This design was run with modified .lib files in place of the original ASAP7 PDK's. Gate delays, capacitances and power were changed (see the excerpt below), so these are not the results of the original ASAP7. The PDK's .lef, .gds and wire RC files are unchanged.

[config.mk]
export PLATFORM = asap7
export DESIGN_NAME = pwm_bank
export DESIGN_NICKNAME = d
export VERILOG_FILES = /design/src/rtl/pwm_bank.sv
export SDC_FILE = /design/constraint.sdc
export NUM_CORES = 1
export LEC_CHECK = 0
export BUFFER_PORTS_ARGS = -buffer_cell BUFx2_ASAP7_75t_R
export CAP_MARGIN = 5
export CORE_UTILIZATION = 60
export CORNER = TC
export CTS_BUF_LIST = BUFx4_ASAP7_75t_R BUFx8_ASAP7_75t_R
export DETAILED_ROUTE_END_ITERATION = 7
export MAX_ROUTING_LAYER = M5
export PLACE_DENSITY = 0.81
export REMOVE_ABC_BUFFERS = 1
export SLEW_MARGIN = 20
export SYNTH_ARGS = -nofsm -noshare
export SYNTH_HDL_FRONTEND = slang
export SYNTH_SLANG_ARGS = --single-unit
export TC_NLDM_LIB_FILES = /design/modified/asap7sc7p5t_AO_RVT_TT_nldm_211120.lib /design/modified/asap7sc7p5t_INVBUF_RVT_TT_nldm_220122.lib /design/modified/asap7sc7p5t_OA_RVT_TT_nldm_211120.lib /design/modified/asap7sc7p5t_SIMPLE_RVT_TT_nldm_211120.lib /design/modified/asap7sc7p5t_SEQ_RVT_TT_nldm_220123.lib
[constraint.sdc]
# times in ps, capacitances in fF
create_clock -name clk -period 840 [get_ports clk]
set_input_delay 84 -clock clk [delete_from_list [all_inputs] [get_ports clk]]
set_output_delay 84 -clock clk [all_outputs]
set_load 2 [all_outputs]
[src/rtl/pwm_bank.sv]
// Multi-channel PWM generator: one shared period counter, per-channel duty/polarity, double-buffered settings, burst mode.
// Latency: pwm_out is registered and lines up with the cycle's counter value; period_end/busy/burst_done decode registered state.
// No backpressure: load and burst_start are single-cycle strobes that are always accepted (burst_start outside IDLE is dropped).
module pwm_bank #(
    parameter int NUM_CH   = 4,
    parameter int PERIOD_W = 16,
    parameter int BURST_W  = 8
) (
    input  logic                         clk,
    input  logic                         rst,
    input  logic                         en,
    input  logic [PERIOD_W-1:0]          period,
    input  logic [NUM_CH*PERIOD_W-1:0]   duty,
    input  logic [NUM_CH-1:0]            polarity,
    input  logic                         load,
    input  logic                         burst_mode,
    input  logic [BURST_W-1:0]           burst_len,
    input  logic                         burst_start,
    output logic [NUM_CH-1:0]            pwm_out,
    output logic                         period_end,
    output logic                         busy,
    output logic                         load_pending,
    output logic                         burst_done
);

    typedef enum logic [1:0] {
        IDLE  = 2'd0,
        RUN   = 2'd1,
        BURST = 2'd2
    } state_t;

    localparam logic [PERIOD_W-1:0] P_ONE = PERIOD_W'(1);
    localparam logic [BURST_W-1:0]  B_ONE = BURST_W'(1);

    state_t                       state, state_nxt;
    logic [PERIOD_W-1:0]          cnt, cnt_nxt;
    logic [BURST_W-1:0]           bcnt, bcnt_nxt;
    logic                         zero_done, zero_done_nxt;

    // Shadow copies written by load, and the copies that actually drive the compare.
    logic [PERIOD_W-1:0]          sh_period;
    logic [NUM_CH*PERIOD_W-1:0]   sh_duty;
    logic [NUM_CH-1:0]            sh_pol;
    logic [PERIOD_W-1:0]          act_period, act_period_nxt;
    logic [NUM_CH*PERIOD_W-1:0]   act_duty, act_duty_nxt;
    logic [NUM_CH-1:0]            act_pol, act_pol_nxt;
    logic                         pend_nxt;

    logic [PERIOD_W-1:0]          last_cnt;
    logic                         in_idle;
    logic                         at_end;
    logic                         xfer_ok;
    logic [NUM_CH-1:0]            pwm_nxt;

    // Period values 0 and 1 both collapse to a single-cycle period.
    assign last_cnt = (act_period <= P_ONE) ? '0 : (act_period - P_ONE);
    assign in_idle  = (state == IDLE);
    assign at_end   = !in_idle && (cnt == last_cnt);
    assign xfer_ok  = in_idle || at_end;

    assign period_end = at_end;
    assign busy       = !in_idle;
    // Final period of a burst, or the deferred pulse for a zero-length burst request.
    assign burst_done = ((state == BURST) && at_end && (bcnt == B_ONE)) || zero_done;

    // Pick the settings that govern the next cycle: a load at a boundary goes straight
    // to active, otherwise pending shadow contents move over at the boundary.
    always_comb begin
        act_period_nxt = act_period;
        act_duty_nxt   = act_duty;
        act_pol_nxt    = act_pol;
        pend_nxt       = load_pending;
        if (load && xfer_ok) begin
            act_period_nxt = period;
            act_duty_nxt   = duty;
            act_pol_nxt    = polarity;
            pend_nxt       = 1'b0;
        end else if (load) begin
            pend_nxt       = 1'b1;
        end else if (load_pending && xfer_ok) begin
            act_period_nxt = sh_period;
            act_duty_nxt   = sh_duty;
            act_pol_nxt    = sh_pol;
            pend_nxt       = 1'b0;
        end
    end

    // Next-state, counter and burst-count decode.
    always_comb begin
        state_nxt     = state;
        cnt_nxt       = cnt;
        bcnt_nxt      = bcnt;
        zero_done_nxt = 1'b0;
        case (state)
            IDLE: begin
                cnt_nxt = '0;
                if (en) begin
                    if (!burst_mode) begin
                        state_nxt = RUN;
                    end else if (burst_start) begin
                        if (burst_len != '0) begin
                            state_nxt = BURST;
                            bcnt_nxt  = burst_len;
                        end else begin
                            zero_done_nxt = 1'b1;
                        end
                    end
                end
            end
            RUN: begin
                if (!en) begin
                    state_nxt = IDLE;
                    cnt_nxt   = '0;
                end else begin
                    cnt_nxt = at_end ? '0 : (cnt + P_ONE);
                end
            end
            BURST: begin
                if (!en) begin
                    state_nxt = IDLE;
                    cnt_nxt   = '0;
                    bcnt_nxt  = '0;
                end else if (at_end) begin
                    cnt_nxt = '0;
                    if (bcnt == B_ONE) begin
                        state_nxt = IDLE;
                        bcnt_nxt  = '0;
                    end else begin
                        bcnt_nxt = bcnt - B_ONE;
                    end
                end else begin
                    cnt_nxt = cnt + P_ONE;
                end
            end
            default: begin
                state_nxt = IDLE;
                cnt_nxt   = '0;
                bcnt_nxt  = '0;
            end
        endcase
    end

    // Per-channel compare against the counter value the next cycle will show.
    always_comb begin
        pwm_nxt = '0;
        for (int k = 0; k < NUM_CH; k++) begin
            if (state_nxt == IDLE) begin
                pwm_nxt[k] = act_pol_nxt[k];
            end else begin
                pwm_nxt[k] = (cnt_nxt < act_duty_nxt[k*PERIOD_W +: PERIOD_W]) ^ act_pol_nxt[k];
            end
        end
    end

    // State, counters and the deferred zero-length done flag.
    always_ff @(posedge clk or negedge rst) begin
        if (!rst) begin
            state     <= IDLE;
            cnt       <= '0;
            bcnt      <= '0;
            zero_done <= 1'b0;
        end else begin
            state     <= state_nxt;
            cnt       <= cnt_nxt;
            bcnt      <= bcnt_nxt;
            zero_done <= zero_done_nxt;
        end
    end

    // Shadow capture on every load strobe.
    always_ff @(posedge clk or negedge rst) begin
        if (!rst) begin
            sh_period <= '0;
            sh_duty   <= '0;
            sh_pol    <= '0;
        end else if (load) begin
            sh_period <= period;
            sh_duty   <= duty;
            sh_pol    <= polarity;
        end
    end

    // Active settings, pending flag and the registered PWM outputs.
    always_ff @(posedge clk or negedge rst) begin
        if (!rst) begin
            act_period   <= '0;
            act_duty     <= '0;
            act_pol      <= '0;
            load_pending <= 1'b0;
            pwm_out      <= '0;
        end else begin
            act_period   <= act_period_nxt;
            act_duty     <= act_duty_nxt;
            act_pol      <= act_pol_nxt;
            load_pending <= pend_nxt;
            pwm_out      <= pwm_nxt;
        end
    end

endmodule

[asap7_excerpts/config.mk]
# Some lines of asap7/config.mk
# A value set with ?= is a default, which the design's own settings replace.
export DONT_USE_CELLS          = *x1p*_ASAP7* *xp*_ASAP7*
export DONT_USE_CELLS          += SDF* ICG*
export PLACE_DENSITY ?= 0.60
export MIN_ROUTING_LAYER       ?= M2
export MIN_CLK_ROUTING_LAYER   ?= M4
export MAX_ROUTING_LAYER       ?= M7
[asap7_excerpts/tech.lef]
# Some lines of asap7/lef/asap7_tech_1x_201209.lef
LAYER M2
  TYPE ROUTING ;
  DIRECTION HORIZONTAL ;
  WIDTH 0.018 ;
  PITCH 0.045 0.036 ;
END M2
LAYER M3
  TYPE ROUTING ;
  DIRECTION VERTICAL ;
  PITCH 0.036 ;
  WIDTH 0.018 ;
END M3
LAYER M4
  TYPE ROUTING ;
  DIRECTION HORIZONTAL ;
  PITCH 0.048 ;
  WIDTH 0.024 ;
END M4
LAYER M5
  TYPE ROUTING ;
  DIRECTION VERTICAL ;
  PITCH 0.048 ;
  WIDTH 0.024 ;
END M5
LAYER M6
  TYPE ROUTING ;
  DIRECTION HORIZONTAL ;
  PITCH 0.064 ;
  WIDTH 0.032 ;
END M6
LAYER M7
  TYPE ROUTING ;
  DIRECTION VERTICAL ;
  PITCH 0.064 ;
  WIDTH 0.032 ;
  TYPE ROUTING ;
  DIRECTION VERTICAL ;
END M7
# Some lines of asap7/lef/asap7sc7p5t_28_R_1x_220121a.lef
SITE asap7sc7p5t
  CLASS CORE ;
  SIZE 0.054 BY 0.270 ;
END asap7sc7p5t
[asap7_excerpts/setRC.tcl]
# Some lines of asap7/setRC.tcl
# kohm/um and fF/um, for estimates until the routed wires are extracted.
set_layer_rc -layer M2 -resistance 4.62311E-02 -capacitance 1.84542E-01
set_layer_rc -layer M3 -resistance 3.63251E-02 -capacitance 1.53955E-01
set_layer_rc -layer M4 -resistance 2.03083E-02 -capacitance 1.89434E-01
set_layer_rc -layer M5 -resistance 1.93005E-02 -capacitance 1.71593E-01
set_layer_rc -layer M6 -resistance 1.18619E-02 -capacitance 1.76146E-01
set_layer_rc -layer M7 -resistance 1.25311E-02 -capacitance 1.47030E-01
set_wire_rc -signal -resistance 3.23151E-02 -capacitance 1.73323E-01
set_wire_rc -clock -resistance 5.13971E-02 -capacitance 1.44549E-01
[asap7_excerpts/modified/cells.lib]
/* modified .lib (not the original values) */
/* An excerpt, not the whole library; the values are the modified ones that the flow read. It holds,
   for a selection of cell families, the type with the most total area after synthesis of run 1.
   Some cells of the worst setup path after synthesis of run 1 are included. Some of that path's
   arcs have their delay table, with only the index points near the path's slews and loads. Of an
   arc's conditions, only those that set its delay on the path are kept. Further tables are
   examples, with their first few index points only. Units and nominal conditions, the same in each
   file, are given once. Other cells, attributes and tables are omitted. */
/* /design/modified/asap7sc7p5t_AO_RVT_TT_nldm_211120.lib (modified) */
library (asap7sc7p5t_AO_RVT_TT_nldm_211120) {
  delay_model : table_lookup;
  capacitive_load_unit (1,ff);
  leakage_power_unit : "1pW";
  time_unit : "1ps";
  voltage_unit : "1V";
  input_threshold_pct_fall : 50;
  input_threshold_pct_rise : 50;
  nom_voltage : 0.7;
  output_threshold_pct_fall : 50;
  output_threshold_pct_rise : 50;
  slew_lower_threshold_pct_fall : 10;
  slew_lower_threshold_pct_rise : 10;
  slew_upper_threshold_pct_fall : 90;
  slew_upper_threshold_pct_rise : 90;
  lu_table_template (delay_template_7x7_x1) {
    variable_1 : input_net_transition;
    variable_2 : total_output_net_capacitance;
  }
  power_lut_template (power_template_7x7_x1) {
    variable_1 : input_transition_time;
    variable_2 : total_output_net_capacitance;
  }
  cell (AO21x1_ASAP7_75t_R) {
    area : 0.08748;
    leakage_power () {
      value : 87.3598;
    }
    pin (Y) {
      direction : output;
      function : "(A1 * A2) + (B)";
      timing () {
        related_pin : "A1";
        timing_sense : positive_unate;
        timing_type : combinational;
        cell_rise (delay_template_7x7_x1) {
          index_1 ("20, 40");
          index_2 ("1.44, 2.88");
          values ( \
            "26.1023, 32.8319", \
            "29.7574, 36.6019" \
          );
        }
      }
      internal_power () {
        related_pin : "B";
        when : "(!A1 * !A2)";
        rise_power (power_template_7x7_x1) {
          index_1 ("5, 10");
          index_2 ("0.72, 1.44");
          values ( \
            "0.187994, 0.195534", \
            "0.180256, 0.187371" \
          );
        }
      }
    }
    pin (A1) {
      direction : input;
      capacitance : 0.650549;
      rise_capacitance : 0.650549;
      fall_capacitance : 0.64055;
    }
    pin (A2) {
      direction : input;
      capacitance : 0.666923;
      rise_capacitance : 0.666923;
      fall_capacitance : 0.666444;
    }
    pin (B) {
      direction : input;
      capacitance : 0.667762;
      rise_capacitance : 0.660477;
      fall_capacitance : 0.667762;
    }
  }
}
/* /design/modified/asap7sc7p5t_INVBUF_RVT_TT_nldm_220122.lib (modified) */
library (asap7sc7p5t_INVBUF_RVT_TT_nldm_211120) {
  lu_table_template (delay_template_7x7_x1) {
    variable_1 : input_net_transition;
    variable_2 : total_output_net_capacitance;
  }
  cell (BUFx2_ASAP7_75t_R) {
    area : 0.0729;
    leakage_power () {
      value : 70.9415;
    }
    pin (Y) {
      direction : output;
      function : "A";
    }
    pin (A) {
      direction : input;
      capacitance : 0.603735;
      rise_capacitance : 0.603735;
      fall_capacitance : 0.60368;
    }
  }
  cell (BUFx6f_ASAP7_75t_R) {
    area : 0.1458;
    pin (Y) {
      direction : output;
      function : "A";
      timing () {
        related_pin : "A";
        timing_sense : positive_unate;
        timing_type : combinational;
        cell_rise (delay_template_7x7_x1) {
          index_1 ("10, 20, 40, 80");
          index_2 ("5.76, 11.52");
          values ( \
            "27.3128, 33.4877", \
            "32.0917, 38.241", \
            "39.4265, 45.6434", \
            "49.4509, 55.776" \
          );
        }
      }
    }
    pin (A) {
      direction : input;
      capacitance : 1.35924;
      rise_capacitance : 1.35791;
      fall_capacitance : 1.35924;
    }
  }
  cell (INVx1_ASAP7_75t_R) {
    area : 0.04374;
    leakage_power () {
      value : 29.1605;
    }
    pin (Y) {
      direction : output;
      function : "!A";
      timing () {
        related_pin : "A";
        timing_sense : negative_unate;
        timing_type : combinational;
        cell_rise (delay_template_7x7_x1) {
          index_1 ("5, 10");
          index_2 ("0.72, 1.44, 2.88");
          values ( \
            "6.07829, 8.6603, 13.7064", \
            "7.65544, 10.222, 15.2354" \
          );
        }
      }
    }
    pin (A) {
      direction : input;
      capacitance : 0.731515;
      rise_capacitance : 0.731515;
      fall_capacitance : 0.731183;
    }
  }
}
/* /design/modified/asap7sc7p5t_OA_RVT_TT_nldm_211120.lib (modified) */
library (asap7sc7p5t_OA_RVT_TT_nldm_211120) {
  lu_table_template (delay_template_7x7_x1) {
    variable_1 : input_net_transition;
    variable_2 : total_output_net_capacitance;
  }
  cell (OA211x2_ASAP7_75t_R) {
    area : 0.11664;
    leakage_power () {
      value : 112.497;
    }
    pin (Y) {
      direction : output;
      function : "(A1 * B * C) + (A2 * B * C)";
      timing () {
        related_pin : "A1";
        timing_sense : positive_unate;
        timing_type : combinational;
        cell_rise (delay_template_7x7_x1) {
          index_1 ("5, 10, 20");
          index_2 ("1.44, 2.88");
          values ( \
            "29.9566, 34.724", \
            "31.5611, 36.3345", \
            "35.0855, 39.8416" \
          );
        }
      }
    }
    pin (A1) {
      direction : input;
      capacitance : 0.512497;
      rise_capacitance : 0.507279;
      fall_capacitance : 0.512497;
    }
    pin (A2) {
      direction : input;
      capacitance : 0.542753;
      rise_capacitance : 0.542484;
      fall_capacitance : 0.542753;
    }
    pin (B) {
      direction : input;
      capacitance : 0.413503;
      rise_capacitance : 0.413503;
      fall_capacitance : 0.406926;
    }
    pin (C) {
      direction : input;
      capacitance : 0.424677;
      rise_capacitance : 0.424677;
      fall_capacitance : 0.415649;
    }
  }
}
/* /design/modified/asap7sc7p5t_SIMPLE_RVT_TT_nldm_211120.lib (modified) */
library (asap7sc7p5t_SIMPLE_RVT_TT_nldm_211120) {
  lu_table_template (delay_template_7x7_x1) {
    variable_1 : input_net_transition;
    variable_2 : total_output_net_capacitance;
  }
  power_lut_template (power_template_7x7_x1) {
    variable_1 : input_transition_time;
    variable_2 : total_output_net_capacitance;
  }
  cell (AND2x2_ASAP7_75t_R) {
    area : 0.08748;
    leakage_power () {
      value : 112.34;
    }
    pin (Y) {
      direction : output;
      function : "(A * B)";
    }
    pin (A) {
      direction : input;
      capacitance : 0.425327;
      rise_capacitance : 0.425327;
      fall_capacitance : 0.413691;
    }
    pin (B) {
      direction : input;
      capacitance : 0.463163;
      rise_capacitance : 0.462902;
      fall_capacitance : 0.463163;
    }
  }
  cell (AND5x1_ASAP7_75t_R) {
    area : 0.11664;
    pin (Y) {
      direction : output;
      function : "(A * B * C * D * E)";
      timing () {
        related_pin : "D";
        timing_sense : positive_unate;
        timing_type : combinational;
        cell_rise (delay_template_7x7_x1) {
          index_1 ("10, 20, 40");
          index_2 ("5.76, 11.52, 23.04");
          values ( \
            "74.1012, 102.573, 157.822", \
            "76.2817, 104.767, 160.01", \
            "80.0052, 108.487, 163.744" \
          );
        }
      }
    }
    pin (A) {
      direction : input;
      capacitance : 0.4536;
      rise_capacitance : 0.451918;
      fall_capacitance : 0.4536;
    }
    pin (B) {
      direction : input;
      capacitance : 0.411543;
      rise_capacitance : 0.411543;
      fall_capacitance : 0.402142;
    }
    pin (C) {
      direction : input;
      capacitance : 0.410726;
      rise_capacitance : 0.410726;
      fall_capacitance : 0.4003;
    }
    pin (D) {
      direction : input;
      capacitance : 0.411992;
      rise_capacitance : 0.411992;
      fall_capacitance : 0.400635;
    }
    pin (E) {
      direction : input;
      capacitance : 0.444421;
      rise_capacitance : 0.444421;
      fall_capacitance : 0.432181;
    }
  }
  cell (MAJx2_ASAP7_75t_R) {
    area : 0.13122;
    leakage_power () {
      value : 157.313;
    }
    pin (Y) {
      direction : output;
      function : "(A * B) + (A * C) + (B * C)";
      timing () {
        related_pin : "A";
        timing_sense : positive_unate;
        timing_type : combinational;
        cell_rise (delay_template_7x7_x1) {
          index_1 ("5, 10, 20");
          index_2 ("1.44, 2.88");
          values ( \
            "32.0556, 37.7437", \
            "34.2376, 39.9145", \
            "39.0225, 44.6771" \
          );
        }
      }
    }
    pin (A) {
      direction : input;
      capacitance : 0.764951;
      rise_capacitance : 0.764485;
      fall_capacitance : 0.764951;
    }
    pin (B) {
      direction : input;
      capacitance : 1.44347;
      rise_capacitance : 1.43203;
      fall_capacitance : 1.44347;
    }
    pin (C) {
      direction : input;
      capacitance : 1.22753;
      rise_capacitance : 1.22753;
      fall_capacitance : 1.22647;
    }
  }
  cell (NAND2x1_ASAP7_75t_R) {
    area : 0.08748;
    leakage_power () {
      value : 39.2313;
    }
    pin (Y) {
      direction : output;
      function : "(!A) + (!B)";
      internal_power () {
        related_pin : "B";
        rise_power (power_template_7x7_x1) {
          index_1 ("5, 10");
          index_2 ("0.72, 1.44, 2.88");
          values ( \
            "0.22104, 0.229833, 0.236955", \
            "0.212344, 0.219233, 0.227202" \
          );
        }
      }
    }
    pin (A) {
      direction : input;
      capacitance : 1.14861;
      rise_capacitance : 1.14861;
      fall_capacitance : 1.10661;
    }
    pin (B) {
      direction : input;
      capacitance : 1.14878;
      rise_capacitance : 1.14706;
      fall_capacitance : 1.14878;
    }
  }
  cell (NAND3x1_ASAP7_75t_R) {
    area : 0.16038;
    pin (Y) {
      direction : output;
      function : "(!A) + (!B) + (!C)";
      timing () {
        related_pin : "C";
        timing_sense : negative_unate;
        timing_type : combinational;
        cell_rise (delay_template_7x7_x1) {
          index_1 ("10, 20, 40");
          index_2 ("0.72, 1.44, 2.88");
          values ( \
            "16.7849, 20.0355, 26.2485", \
            "20.6652, 23.7712, 30.0613", \
            "27.9547, 31.6136, 37.9609" \
          );
        }
      }
    }
    pin (A) {
      direction : input;
      capacitance : 1.50055;
      rise_capacitance : 1.49929;
      fall_capacitance : 1.50055;
    }
    pin (B) {
      direction : input;
      capacitance : 1.46198;
      rise_capacitance : 1.46198;
      fall_capacitance : 1.40032;
    }
    pin (C) {
      direction : input;
      capacitance : 1.40128;
      rise_capacitance : 1.40128;
      fall_capacitance : 1.33379;
    }
  }
  cell (NOR2x1_ASAP7_75t_R) {
    area : 0.08748;
    leakage_power () {
      value : 46.7758;
    }
    pin (Y) {
      direction : output;
      function : "(!A * !B)";
      timing () {
        related_pin : "A";
        timing_sense : negative_unate;
        timing_type : combinational;
        cell_rise (delay_template_7x7_x1) {
          index_1 ("5, 10, 20");
          index_2 ("0.72, 1.44");
          values ( \
            "10.5406, 13.727", \
            "12.2483, 15.4599", \
            "14.9596, 18.5332" \
          );
        }
      }
    }
    pin (A) {
      direction : input;
      capacitance : 1.31178;
      rise_capacitance : 1.2625;
      fall_capacitance : 1.31178;
    }
    pin (B) {
      direction : input;
      capacitance : 1.33251;
      rise_capacitance : 1.33251;
      fall_capacitance : 1.32927;
    }
  }
  cell (OR3x1_ASAP7_75t_R) {
    area : 0.08748;
    leakage_power () {
      value : 71.1263;
    }
    pin (Y) {
      direction : output;
      function : "(A) + (B) + (C)";
    }
    pin (A) {
      direction : input;
      capacitance : 0.668405;
      rise_capacitance : 0.668405;
      fall_capacitance : 0.666036;
    }
    pin (B) {
      direction : input;
      capacitance : 0.62496;
      rise_capacitance : 0.61217;
      fall_capacitance : 0.62496;
    }
    pin (C) {
      direction : input;
      capacitance : 0.625283;
      rise_capacitance : 0.611299;
      fall_capacitance : 0.625283;
    }
  }
  cell (OR5x1_ASAP7_75t_R) {
    area : 0.11664;
    pin (Y) {
      direction : output;
      function : "(A) + (B) + (C) + (D) + (E)";
      timing () {
        related_pin : "E";
        timing_sense : positive_unate;
        timing_type : combinational;
        cell_fall (delay_template_7x7_x1) {
          index_1 ("10, 20");
          index_2 ("0.72, 1.44");
          values ( \
            "41.4118, 45.4354", \
            "43.0892, 47.1174" \
          );
        }
      }
    }
    pin (A) {
      direction : input;
      capacitance : 0.583827;
      rise_capacitance : 0.583827;
      fall_capacitance : 0.582286;
    }
    pin (B) {
      direction : input;
      capacitance : 0.530724;
      rise_capacitance : 0.517716;
      fall_capacitance : 0.530724;
    }
    pin (C) {
      direction : input;
      capacitance : 0.528847;
      rise_capacitance : 0.515466;
      fall_capacitance : 0.528847;
    }
    pin (D) {
      direction : input;
      capacitance : 0.529559;
      rise_capacitance : 0.516456;
      fall_capacitance : 0.529559;
    }
    pin (E) {
      direction : input;
      capacitance : 0.571717;
      rise_capacitance : 0.557665;
      fall_capacitance : 0.571717;
    }
  }
  cell (TIEHIx1_ASAP7_75t_R) {
    area : 0.04374;
    leakage_power () {
      value : 0.429648;
    }
    pin (H) {
      direction : output;
      function : "1";
    }
  }
  cell (XNOR2x2_ASAP7_75t_R) {
    area : 0.16038;
    leakage_power () {
      value : 191.595;
    }
    pin (Y) {
      direction : output;
      function : "(A * B) + (!A * !B)";
      timing () {
        related_pin : "B";
        timing_sense : positive_unate;
        timing_type : combinational;
        when : "A";
        cell_rise (delay_template_7x7_x1) {
          index_1 ("10, 20, 40");
          index_2 ("1.44, 2.88, 5.76");
          values ( \
            "20.9952, 24.3137, 30.0057", \
            "23.9062, 27.2065, 32.8931", \
            "29.0565, 32.4026, 38.0828" \
          );
        }
      }
    }
    pin (A) {
      direction : input;
      capacitance : 0.865663;
      rise_capacitance : 0.86187;
      fall_capacitance : 0.865663;
    }
    pin (B) {
      direction : input;
      capacitance : 0.83691;
      rise_capacitance : 0.83691;
      fall_capacitance : 0.743835;
    }
  }
}
/* /design/modified/asap7sc7p5t_SEQ_RVT_TT_nldm_220123.lib (modified) */
library (asap7sc7p5t_SEQ_RVT_TT_nldm_220123) {
  lu_table_template (delay_template_7x7) {
    variable_1 : input_net_transition;
    variable_2 : total_output_net_capacitance;
  }
  power_lut_template (passive_power_template_7x1) {
    variable_1 : input_transition_time;
  }
  cell (DFFASRHQNx1_ASAP7_75t_R) {
    area : 0.37908;
    leakage_power () {
      value : 138.506;
    }
    pin (QN) {
      direction : output;
      function : "IQN";
      timing () {
        related_pin : "CLK";
        timing_sense : non_unate;
        timing_type : rising_edge;
        cell_rise (delay_template_7x7) {
          index_1 ("5, 10");
          index_2 ("0.72, 1.44, 2.88");
          values ( \
            "51.286, 56.4726, 65.0016", \
            "53.0107, 58.1956, 66.7304" \
          );
        }
      }
    }
    pin (CLK) {
      direction : input;
      capacitance : 0.541592;
      rise_capacitance : 0.541592;
      fall_capacitance : 0.539482;
      internal_power () {
        when : "(!D * !RESETN * !SETN * !QN)";
        rise_power (passive_power_template_7x1) {
          index_1 ("5, 10, 20");
          values ( \
            "0.456594, 0.451625, 0.44328" \
          );
        }
      }
    }
    pin (D) {
      direction : input;
      capacitance : 0.657164;
      rise_capacitance : 0.657164;
      fall_capacitance : 0.653743;
    }
    pin (RESETN) {
      direction : input;
      capacitance : 0.865554;
      rise_capacitance : 0.865554;
      fall_capacitance : 0.862669;
    }
    pin (SETN) {
      direction : input;
      capacitance : 1.26296;
      rise_capacitance : 1.26037;
      fall_capacitance : 1.26296;
    }
    ff (IQN,IQNN) {
      clear : "!SETN";
      clocked_on : "CLK";
      next_state : "!D";
      preset : "!RESETN";
    }
  }
}
# results with the modified .lib
* Yosys cells after proc, flatten, opt, wreduce, memory -nomap -nowiden *
Cells that the tools add are included.

storage, ports and cells
  register bits after elaboration = 200
  bits in latches = 0
  bits in writable memories = 0
  ROM bits = 0
  input bits = 98
  output and inout bits = 8
  word-level logic and storage cells = 93
  memories = 0

operators by class
  add/sub/neg operators = 3
  $mul = 0
  div/mod/pow operators = 0
  order comparisons = 5
  equal/unequal tests = 10
  shifts and indexed selects = 0
  muxes and demuxes = 42
  bitwise gates (word level) = 5
  reductions and logical operators = 16

operators with widths
  kind                                                    count
  2-to-1 mux 64 bit                                       3
  2-to-1 mux 16 bit                                       7
  less-than comparator 16 bit                             4
  2-to-1 mux 8 bit                                        7
  case mux 8 bit (3 select lines)                         1
  adder 16 x 1 -> 16 bit (second input constant)          1
  == test 16 bit                                          1
  <= comparator 16 x 1 -> 1 bit (second input constant)   1
  2-to-1 mux 2 bit                                        8
  subtractor 16 x 1 -> 16 bit (second input constant)     1
  2-to-1 mux 1 bit                                        12
  2-to-1 mux 4 bit                                        3
  == test 8 x 1 -> 1 bit (second input constant)          1
  nonzero test 8 bit                                      1
  subtractor 8 x 1 -> 8 bit (second input constant)       1
  inequality test 2 bit (second input constant)           3
  case mux 2 bit (3 select lines)                         1
  AND reduction 6 bit                                     1
  logical AND 1 bit                                       5
  zero test 2 bit                                         2
  inequality test 2 x 1 -> 1 bit (second input constant)  2
  bitwise XOR 1 bit                                       4
  inequality test 3 bit (second input constant)           1
  nonzero test 3 bit                                      1
  8 further kinds                                         9

* Logic depth before layout (Yosys ltp) *
Gate-level depths: netlist of run 1.

  depth after elaboration = 12
  depth in mapped cells = 20
  mapped depth without buffers = 16

* Worst setup path before layout of run 1 *
No wires, ideal clock.

  path type = register to register
  start = register act_period[3]
  end = register pwm_out[1]
  library setup time = 18.7 ps
  data arrival time = 740.1 ps
  required time = 821.3 ps
  path slack = 81.2 ps
  stages on the path, launching flop included = 20
  buffers on the path = 5
  period minus slack after synthesis = 758.8 ps
  cells stage by stage = DFFASRHQNx1 -> BUFx6f -> AND4x1 -> BUFx3 -> AND5x1 -> XNOR2x2 -> AO21x1 -> AND5x1 -> AND4x1 -> BUFx6f -> AO21x1 -> BUFx4f -> BUFx3 -> NAND2x1 -> AOI21x1 -> XNOR2x2 -> OR5x1 -> AO211x2 -> NAND3x1 -> XNOR2x2

on the way
  cells in the longest elaborated chain, start to end = 12
  elaborated cells on any way between the ends = 24
  classes of those cells = add/sub (1); order compare (2); eq/ne (1); mux (14); bitwise (1); reduce/logical (5)

RTL lines
  element                                                                       line  text
  start, declared                                                               44    logic [PERIOD_W-1:0] act_period, act_period_nxt;
  start signal, assigned                                                        192   act_period <= act_period_nxt;
  subtractor 16 x 1 -> 16 bit or <= comparator 16 x 1 -> 1 bit (tied branches)  56    assign last_cnt = (act_period <= P_ONE) ? '0 : (act_period - P_ONE);
  2-to-1 mux 16 bit *                                                           56
  == test 16 bit *                                                              58    assign at_end = !in_idle && (cnt == last_cnt);
  logical AND 1 bit *                                                           58
  logical OR 1 bit                                                              59    assign xfer_ok = in_idle || at_end;
  logical AND 1 bit                                                             80    end else if (load_pending && xfer_ok) begin
  2-to-1 mux 64 bit                                                             80
  2-to-1 mux 64 bit                                                             78    end else if (load) begin
  2-to-1 mux 64 bit                                                             73    if (load && xfer_ok) begin
  less-than comparator 16 bit                                                   150   pwm_nxt[k] = (cnt_nxt < act_duty_nxt[k*PERIOD_W +: PERIOD_W]) ^ act_pol_nxt[k];
  bitwise XOR 1 bit                                                             150
  2-to-1 mux 1 bit *                                                            147   if (state_nxt == IDLE) begin
  named net pwm_nxt[1]                                                          53    logic [NUM_CH-1:0] pwm_nxt;
  end signal, assigned                                                          196   pwm_out <= pwm_nxt;
  end, declared                                                                 19    output logic [NUM_CH-1:0] pwm_out,

Mark *: on every way through the listed nets, which the timed path passes. The rest lies on a longest branch.
A chain may end at the register's enable or synchronous reset.

* Worst setup path after layout of run 1 *
  start = register act_period[2]
  end = register pwm_out[3]

on the way
  elaborated cells on any way between the ends = 24
  classes of those cells = add/sub (1); order compare (2); eq/ne (1); mux (14); bitwise (1); reduce/logical (5)

RTL lines
  element                                                                       line      text
  subtractor 16 x 1 -> 16 bit or <= comparator 16 x 1 -> 1 bit (tied branches)  56
  2-to-1 mux 16 bit *                                                           56
  == test 16 bit *                                                              58
  logical AND 1 bit *                                                           58
  2-to-1 mux 16 bit *                                                           115, 123
  2-to-1 mux 16 bit *                                                           119       if (!en) begin
  2-to-1 mux 16 bit *                                                           --
  named net cnt_nxt[2]                                                          36        logic [PERIOD_W-1:0] cnt, cnt_nxt;
  less-than comparator 16 bit *                                                 150
  bitwise XOR 1 bit *                                                           150
  2-to-1 mux 1 bit *                                                            147
  named net pwm_nxt[3]                                                          53

Marked as above.

* Use of the excerpt's cells after synthesis of run 1 *
cells by type
  cell type         count  area of all instances (sq um)
  DFFASRHQNx1       200    75.816
  AO21x1            154    13.472
  NAND2x1           109    9.535
  NOR2x1            104    9.098
  OA211x2           44     5.132
  BUFx2             69     5.030
  AND2x2            52     4.549
  INVx1             95     4.155
  XNOR2x2           25     4.010
  OR3x1             44     3.849
  NAND3x1           12     1.925
  MAJx2             14     1.837
  BUFx6f            10     1.458
  OR5x1             8      0.933
  AND5x1            4      0.467
  TIEHIx1           1      0.044
  other types (28)  384    47.035
  all cells         1329   188.344

* Cell delays on the worst setup path before layout of run 1 *
No wires, ideal clock.

launch
  path type = register to register
  clock arrival at the launching flip-flop = 0.0 ps

arcs
  cell type    timing arc  transitions  slew at the input (ps)  fanout  output load (fF)  cell delay (ps)  output arrival (ps)
  DFFASRHQNx1  CLK->QN     rise->rise   0.0                     1       1.36              54.2             54.2
  BUFx6f       A->Y        rise->rise   25.5                    7       5.82              34.2             88.3
  AND4x1       C->Y        rise->rise   19.2                    1       0.71              38.4             126.8
  BUFx3        A->Y        rise->rise   17.7                    8       4.67              35.7             162.5
  AND5x1       D->Y        rise->rise   26.1                    1       0.84              53.1             215.5
  XNOR2x2      B->Y        rise->rise   21.8                    3       3.20              28.3             243.9
  AO21x1       A2->Y       rise->rise   17.8                    1       0.44              21.7             265.5
  AND5x1       E->Y        rise->rise   11.3                    1       0.48              48.7             314.2
  AND4x1       C->Y        rise->rise   17.8                    1       1.36              42.7             356.9
  BUFx6f       A->Y        rise->rise   24.4                    10      6.69              34.7             391.6
  AO21x1       A1->Y       rise->rise   20.9                    2       1.74              27.7             419.3
  BUFx4f       A->Y        rise->rise   22.0                    10      8.23              40.4             459.6
  BUFx3        A->Y        rise->rise   32.2                    10      8.56              49.4             509.0
  NAND2x1      A->Y        rise->fall   42.6                    10      10.37             46.8             555.8
  AOI21x1      A2->Y       fall->rise   73.7                    3       2.03              33.2             589.0
  XNOR2x2      B->Y        rise->fall   39.3                    2       2.19              38.7             627.6
  OR5x1        E->Y        fall->fall   13.1                    1       1.00              43.5             671.2
  AO211x2      C->Y        fall->fall   16.3                    1       1.33              28.6             699.7
  NAND3x1      C->Y        fall->rise   11.6                    1       0.84              17.9             717.6
  XNOR2x2      B->Y        rise->rise   21.4                    1       0.66              22.5             740.1

end of the path
  data arrival time = 740.1 ps
  required time = 821.3 ps
  path slack = 81.2 ps

# results with the modified .lib
==> impl_metrics.tcl, run 1 <==
set metrics [dict create \
    outcome "completed" \
    stdcell_area_um2 221 \
    ys_top_cells_by_count "DFFASRHQNx1, AO21x1, NAND2x1, NOR2x1, INVx1" \
    slew_headroom_pct 33.3 \
    synthSimpleGateAreaFrac_pct 21.4 \
    cp-end-kind "register" \
    die_area_um2 389 \
    clk_pin_slew_ps 39 \
    syn2layout_area_growth_pct 17.1 \
    start_kind "register" \
    crit_chain "AND4x1, AND5x1, XNOR2x2, AOI21x1, OR5x1, OR4x1, OA21x2, NAND2x1, INVx2, OA211x2, AO21x1, AO32x1, MAJx2, AO221x1, AO22x1, XNOR2x2" \
    ys.flop_type "DFFASRHQNx1" \
    setup_viol 0 \
    die_x_um 19.7 \
    synth_cell_types 44 \
    slowest_delay_ps 90 \
    placed_area_um2 204 \
    grt_pass1_vias 13128 \
    core_um2 310 \
    layout.nets 1828 \
    boundaryPins 106 \
    cts_htree_levels 4 \
    leakage_nw 90.0 \
    yosys.area_share.adder_pct 0.975 \
    place_ws_ps 5.12 \
    drt-initial-drc-count 494 \
    power_mw 1.17 \
    cpMostUsedCell "XNOR2x2" \
    root_buffer "BUFx4" \
    hpwlAfterDp_um 3140 \
    synth-seq-area-share_pct 40.3 \
    synth_most_common_cell "DFFASRHQNx1" \
    drt-wirelength-per-cell_um 2.39 \
    die_h_um 19.7 \
    fmax_mhz 1210 \
    cts_tree "done" \
    cap_violations 0 \
    ant_nets 0 \
    post_drt_via_cell_ratio 7.99 \
    grt-ovfl-total 0 \
    synthArstFlopShare_pct 100 \
    slew_viol_final 0 \
    drive_above_1_share_pct 32.6 \
    critical-path-slowest-cell "DFFASRHQNx1" \
    multi_input_area_um2 100 \
    setup_tns_ps 0 \
    finalCritPeriodShare_pct 98.7 \
    crit_required_ps 953 \
    grt_use_total_pct 18.0 \
    ys.warnings.count 1 \
    p_per_area_nw_per_um2 5280 \
    synth.ff_latch_count 200 \
    path_delay_family "simple AND/OR/NAND/NOR gates" \
    n_fill_cell 1536 \
    hold_path_class "in2reg" \
    cts_sinks 200 \
    io_buffers 105 \
    drc 0 \
    insertedDiodeCount 0 \
    synth-compound-area-share_pct 27.0 \
    initial_core_util_pct 60.8 \
    hold_viol 0 \
    vias 14958 \
    synth_area_um2 188 \
    drt_first_pass_iters 5 \
    place_congestion 0.682 \
    routed_wl_um 4490 \
    cts_buffers 17 \
    grt_max_degree 78 \
    yosys-top-cells-area "DFFASRHQNx1, AO21x1, NAND2x1" \
    synthCells 1329 \
    hold_slack_ps 5.16 \
    path_max_fanout 17 \
    synth_comb_area_leader "compound AO/OA/AOI/OAI gates" \
    clock_latency_ps 135 \
    layout_setup_ws_ps 10.9 \
    cts_buffer_depth 2 \
    fin_crit_ps 829 \
    skew_ps 12.7 \
    synth_top_area_share_pct 40.3 \
    placementRows 65 \
    arrival_ps 942 \
    tightest_slew_ps 213 \
    syn_area_per_cell_um2 0.142 \
    rsz0062_at_grt "false" \
    grt_pass1_wl_um 6840 \
    synth_xor_area_share_pct 3.66 \
    regArea_um2 75.8 \
    irDropWorstVdd_mv 2.10 \
    yosysTopAreaCell "DFFASRHQNx1" \
    cp_num_buf_inv 1 \
    criticalPathCategory "reg2reg" \
]
[layer usage]
metal / track usage [%] / up-vias / wire length (um)
M4: 2.98 / 122 / 655
M2: 32.9 / 8168 / 1450
M7: - / - / 0
M3: 28.7 / 1339 / 2260
M5: 2.75 / 0 / 115
M6: - / 0 / 0
M1: - / 5329 / -
[area by class of cell]
cell class	count	share of cell area, %
Clock inverter	10	0.568
Tap cell	130	1.72
Clock buffer	22	1.68
Timing Repair Buffer	280	10.4
Tie cell	200	3.97
Multi-Input combinational cell	935	45.4
Sequential cell	200	34.4
Inverter	96	1.91
[tightest hold or removal path, delay by kind of cell]
family	cells	cell delay, ps
buf+inv	2	52
compound gates	1	25
[cells by family (layout without fill, tap and decap cells)]
kind of cell,after synthesis,in the layout
AOI/OAI and AO/OA,442,442
and+or+nand+nor,435,436
DFF,200,200
buffers and inverters,194,408
xor gates and xnor gates,43,43
adders and majority gates,14,14
other,1,200
[repair_timing]
action | CTS | global route
gates cloned | 0 | 1
setup buffers | 0 | 0
resized for setup | 0 | 2
setup endpoints to repair | 2 | 3
endpoints found under the hold margin | 216 | 58
pin swaps | 1 | 1
hold buffers | 101 | 32
[layout by cell type, fill, tap and decap left out, types with 37 or more instances in the layout]
cell	instances
BUFx2	236
AO21x1	153
OR3x1	44
AND2x2	52
OA211x2	44
INVx1	95
NOR2x1	104
DFFASRHQNx1	200
AND3x1	37
TIEHIx1	200
OA21x2	48
NAND2x1	109
[registers in the layout, summed over array words and instances, names as in the netlist, 4 cells and up]
| signal | flops |
|---|---|
| bcnt | 8 |
| act_period | 16 |
| cnt | 16 |
| act_pol | 4 |
| sh_period | 16 |
| sh_pol | 4 |
| sh_duty | 64 |
| act_duty | 64 |
| pwm_out | 4 |
[power by group]
part	internal [mW]	total, mW	switching (mW)
sequential	0.483	0.521	0.0373
clock	0.138	0.257	0.119
combinational	0.220	0.387	0.167
total	0.842	1.17	0.323
[worst paths after layout]
kind,slack [ps],start,to,cells past startpoint
worst max register to register,11,act_period[2],pwm_out[3],16
max in group asynchronous,605,rst,act_duty[38],6
worst max-delay path,11,act_period[2],pwm_out[3],16
worst min register to register,62,bcnt[3],bcnt[3],1
worst min-delay path,5,duty[55],sh_duty[55],3
min in group asynchronous,11,rst,sh_period[15],3
[per-stage QoR]
| stage | cells | utilization [%] |
|---|---|---|
| floorplan | 1430 | - |
| global placement | 1702 | 65.8 |
| detailed placement | 1702 | 65.8 |
| CTS | 1835 | 69.8 |
| global route | 1873 | 71.2 |
| finish | 1873 | 71.2 |
No activity file was read; power rests on OpenSTA's default activity.
==> inputs of run 2 (changes only) <==
- CORE_UTILIZATION: 60 -> 56
- PLACE_DENSITY: 0.81 -> 0.8
- clock period: 840 -> 740 ps (I/O delays scaled with it)
# results with the modified .lib
==> impl_metrics.tcl, run 2 (same netlist as run 1, synthesis figures left out) <==
set metrics [dict create \
    outcome "complete, but fails checks" \
    violations "negative setup slack" \
    vias 15296 \
    syn2layout_area_growth_pct 23.3 \
    root_buffer "BUFx4" \
    cts_buffer_depth 2 \
    ant_nets 0 \
    crit_chain "BUFx3, AND4x1, AND3x1, XNOR2x2, NAND2x1, XNOR2x2, AND4x2, AO32x2, BUFx10, AO32x1, AO21x1, MAJx2, MAJx2, OA211x2, NAND3x1, XNOR2x2" \
    skew_ps 10.9 \
    cts_buffers 17 \
    criticalPathCategory "reg2reg" \
    cts_sinks 200 \
    drive_above_1_share_pct 37.8 \
    drt-initial-drc-count 506 \
    routed_wl_um 4630 \
    min_from "duty[23]" \
    cts_htree_levels 4 \
    cap_violations 0 \
    power_mw 1.35 \
    die_x_um 20.3 \
    layout_setup_ws_ps -6.22 \
    slew_headroom_pct 20.4 \
    grt_max_degree 69 \
    largestRegisters "act_duty (64), sh_duty (64)" \
    fin_crit_ps 746 \
    drt-wirelength-per-cell_um 2.29 \
    grt-ovfl-total 0 \
    initial_core_util_pct 56.9 \
    min_delay_path_depth 4 \
    cp_num_buf_inv 2 \
    placementRows 67 \
    grt_pass1_vias 14040 \
    die_h_um 20.3 \
    irDropWorstVdd_mv 2.10 \
    fmax_mhz 1340 \
    layout_commonest_cell "BUFx2" \
    utilization_pct 70.1 \
    cp.depth 16 \
    arrival_ps 861 \
    final_cell_mix "BUFx2, DFFASRHQNx1, TIEHIx1" \
    insertedDiodeCount 0 \
    rr_endpoint "pwm_out[1]" \
    layout.nets 1971 \
    start_kind "register" \
    n_fill_cell 1669 \
    hold_path_class "in2reg" \
    place_congestion 0.707 \
    slew_viol_final 0 \
    clock_latency_ps 136 \
    core_um2 331 \
    io_buffers 105 \
    setup_viol 3 \
    crit_required_ps 855 \
    hpwlAfterDp_um 3330 \
    cpMostUsedCell "XNOR2x2" \
    clk_pin_slew_ps 34 \
    boundaryPins 106 \
    hold_viol 0 \
    rsz0062_at_grt "true" \
    tightest_slew_ps 255 \
    leakage_nw 98.7 \
    grt_pass1_wl_um 7210 \
    hold_slack_ps 7.41 \
    drc 0 \
    hold_end "act_duty[23]" \
    reg2reg_slack_ps -6 \
    path_delay_family "compound AO/OA/AOI/OAI gates" \
    p_per_area_nw_per_um2 5800 \
    cp-end-kind "register" \
    path_max_fanout 21 \
    crit-reg2reg-launch "act_period[2]" \
    grt_use_total_pct 17.8 \
    slowest_delay_ps 74 \
    reg2reg_depth 16 \
    finalCritPeriodShare_pct 101 \
    die_area_um2 414 \
    critical-path-slowest-cell "DFFASRHQNx1" \
    drt_first_pass_iters 4 \
    cts_tree "done" \
    post_drt_via_cell_ratio 7.57 \
]
run 2: changes by cell type in the layout (fill, tap and decap cells not counted), moves of 3 or more:
cell,previous run,this run
BUFx2,236,293
BUFx8,22,18
BUFx6f,7,19
BUFx24,3,0
INVx2,1,4
BUFx3,30,106
run 2: timing repair:
action	4_1_cts	5_1_grt
resized for setup	4	4
gates cloned	1	0
setup buffers	0	4
setup endpoints to repair	5	5
pin swaps	2	0
hold endpoints to repair	248	7
hold buffers	183	7
run 2: per-stage QoR:
stage | std cells | area (um^2) | worst slack [ps] | TNS, ps
5_1_grt | 2020 | 232 | -14.9 | -64.0
3_3_place_gp | 1793 | 212 | 3.83 | 0
4_1_cts | 2009 | 231 | 1.61 | 0
2_1_floorplan | 1430 | 189 | -444 | -13856
6_report | 2020 | 232 | -6.22 | -14.8
3_5_place_dp | 1793 | 212 | 0.236 | 0
run 2: area by class of cell:
type | count | area, um^2 | share of cell area [%]
Multi-Input combinational cell | 935 | 100 | 43.1
Sequential cell | 200 | 75.8 | 32.6
Timing Repair Buffer | 423 | 34.3 | 14.8
Tie cell | 200 | 8.75 | 3.77
Inverter | 96 | 4.21 | 1.81
Tap cell | 134 | 3.91 | 1.68
Clock buffer | 17 | 2.90 | 1.25
Clock inverter | 15 | 2.29 | 0.986
run 2: worst reg2reg max path, stage delays in order (launching register included):
cell and delay [ps]:
DFFASRHQNx1 74, BUFx3 40, AND4x1 56, AND3x1 40, XNOR2x2 33, NAND2x1 17
XNOR2x2 36, AND4x2 32, AO32x2 65, BUFx10 60, AO32x1 55, AO21x1 38
MAJx2 55, MAJx2 43, OA211x2 40, NAND3x1 17, XNOR2x2 23
run 2: how the worst max path moves through the flow:
stage,from,end,slack [ps]
final,act_period[2],pwm_out[1],-6
after global routing,act_period[7],burst_done,-15
after CTS,act_period[7],pwm_out[3],2
after detailed placement,act_period[7],pwm_out[0],0.2
after global placement,act_period[7],pwm_out[0],4
after floorplan,act_period[8],pwm_out[0],-444
run 2: per-layer routing:
| layer | up-vias | wire length [um] | GRT usage (%) |
|---|---|---|---|
| M1 | 5616 | - | - |
| M2 | 8325 | 1470 | 31.1 |
| M3 | 1244 | 2400 | 29.3 |
| M4 | 111 | 631 | 2.92 |
| M5 | 0 | 126 | 2.96 |
| M6 | 0 | 0 | - |
| M7 | - | 0 | - |
run 2: power breakdown:
part	switching [mW]	total [mW]	leakage, nW	internal (mW)
logic	0.203	0.487	79.2	0.283
registers	0.0364	0.585	16.5	0.549
clock network	0.143	0.274	3.04	0.131
==> inputs of run 3 (changes only) <==
- CORE_UTILIZATION: 56 -> 60
- CTS_CLUSTER_DIAMETER: default -> 10
- PLACE_DENSITY: 0.8 -> 0.81
- clock period: 740 -> 715 ps (I/O delays scaled with it)
# results with the modified .lib
==> impl_metrics.tcl, run 3 (same netlist as run 1, synthesis figures left out) <==
set metrics [dict create \
    cp_num_buf_inv 2 \
    setup_tns_ps -52.6 \
    critical_path.endpoint "pwm_out[3]" \
    vias 15956 \
    grt_pass1_wl_um 7540 \
    cts_buffer_depth 2 \
    hold_viol 0 \
    cts_sinks 200 \
    hold_slack_ps 7.30 \
    slew_headroom_pct 15.8 \
    layout_commonest_cell "BUFx2" \
    drt_first_pass_iters 7 \
    routed-wl-m3_um 2500 \
    n_fill_cell 1383 \
    placementRows 65 \
    insertedDiodeCount 0 \
    violations "negative setup slack" \
    rsz0062_at_grt "true" \
    io_buffers 105 \
    clk_pin_slew_ps 35 \
    drive_above_1_share_pct 41.0 \
    drc 0 \
    wl_m2_um 1460 \
    root_buffer "BUFx4" \
    grt_max_degree 74 \
    ant_nets 0 \
    path_max_fanout 7 \
    slew_viol_final 0 \
    place_congestion 0.744 \
    final_cell_mix "BUFx2, DFFASRHQNx1, TIEHIx1" \
    crit-reg2reg-launch "act_period[2]" \
    die_area_um2 389 \
    hpwlAfterDp_um 3350 \
    crit_required_ps 829 \
    path_delay_family "compound AO/OA/AOI/OAI gates" \
    regArea_um2 75.8 \
    multi_input_area_um2 102 \
    grt-ovfl-total 0 \
    die_x_um 19.7 \
    arrival_ps 847 \
    initial_core_util_pct 60.8 \
    setup_viol 4 \
    final_cells 2079 \
    criticalPathCategory "reg2reg" \
    layout.nets 2035 \
    top_layer "M5" \
    die_h_um 19.7 \
    slowest_delay_ps 77 \
    irDropWorstVdd_mv 2.49 \
    hold_path_class "in2async" \
    cts_tree "done" \
    p_per_area_nw_per_um2 5940 \
    place_inst 1818 \
    outcome "complete, but fails checks" \
    core_um2 310 \
    reg2reg_depth 16 \
    leakage_nw 106 \
    boundaryPins 106 \
    cp.depth 16 \
    cts_htree_levels 4 \
    post_drt_via_cell_ratio 7.67 \
    skew_ps 11.3 \
    layout_setup_ws_ps -17.9 \
    rr_endpoint "pwm_out[3]" \
    drt-wirelength-per-cell_um 2.33 \
    wl_m4_um 741 \
    syn2layout_area_growth_pct 27.3 \
    crit_chain "BUFx3, NAND3x2, OR3x1, AO221x1, OA21x2, AND5x1, AND4x2, AO32x2, BUFx6f, NAND2x1, OA211x2, MAJx2, MAJx2, AND4x1, AO22x1, XNOR2x2" \
    fin_crit_ps 733 \
    critical-path-slowest-cell "DFFASRHQNx1" \
    cp-end-kind "register" \
    tightest_slew_ps 269 \
    routed_wl_um 4850 \
    largestRegisters "act_duty (64), sh_duty (64)" \
    finalCritPeriodShare_pct 102 \
    cts_buffers 17 \
    grt_use_total_pct 19.9 \
    reg2reg_slack_ps -18 \
    critPathLaunch "act_period[2]" \
    start_kind "register" \
    cpMostUsedCell "MAJx2" \
    cap_violations 0 \
    fmax_mhz 1360 \
    drt-initial-drc-count 438 \
    grt_pass1_vias 14588 \
    clock_latency_ps 136 \
]
[run 3: cell count changes in the layout (fill, tap and decap cells not counted), sizes merged]
cell     change
CKINVDC      -3
AO32         +1
INV          +1
BUF         +63
AND2         +1
[run 3: cell type report]
cell class | instances | area share [%]
Clock buffer | 18 | 1.25
Clock inverter | 13 | 0.590
Inverter | 96 | 1.79
Multi-Input combinational cell | 937 | 42.4
Sequential cell | 200 | 31.6
Tap cell | 130 | 1.58
Tie cell | 200 | 3.65
Timing Repair Buffer | 485 | 17.1
[run 3: layer usage]
metal  up-vias  track usage (%)
M2        8576             34.5
M7           -                -
M4         140             3.53
M6           0                -
M5           0             3.51
M3        1494             32.6
M1        5746                -
[run 3: how the worst min path moves through the flow]
stage	startpoint	endpoint	depth (start not counted)
floorplan	rst	act_duty[0]	0
global placement	sh_duty[16]	sh_duty[16]	1
detailed placement	bcnt[3]	bcnt[3]	1
CTS	duty[42]	act_duty[42]	4
global route	rst	act_duty[34]	3
finish	rst	act_duty[23]	3
[run 3: through the flow]
stage                     area (um^2)  worst slack [ps]  utilization, %  power, mW
final                             240             -17.9            77.4       1.42
after global routing              240             -25.5            77.4       1.45
after CTS                         238             -4.87            76.9       1.41
after detailed placement          215             -27.4            69.3       1.11
after global placement            215             -21.3            69.3       1.10
after floorplan                   189              -469               -      0.977
[run 3: repair_timing]
action,4_1_cts,5_1_grt
setup buffers,22,4
gates resized for setup,49,17
pin swaps,24,23
hold buffers,195,2
endpoints found under the hold margin,246,2
setup endpoints to repair,5,6
gates cloned,7,0
[run 3: power by group]
part           switching [mW]  internal (mW)
Combinational           0.218          0.321
Clock                   0.140          0.136
Sequential             0.0398          0.568
Total                   0.398           1.03
[run 3: tightest hold or removal path, stage by stage]
cell and delay, ps:
BUFx2 19, BUFx2 25, BUFx8 46
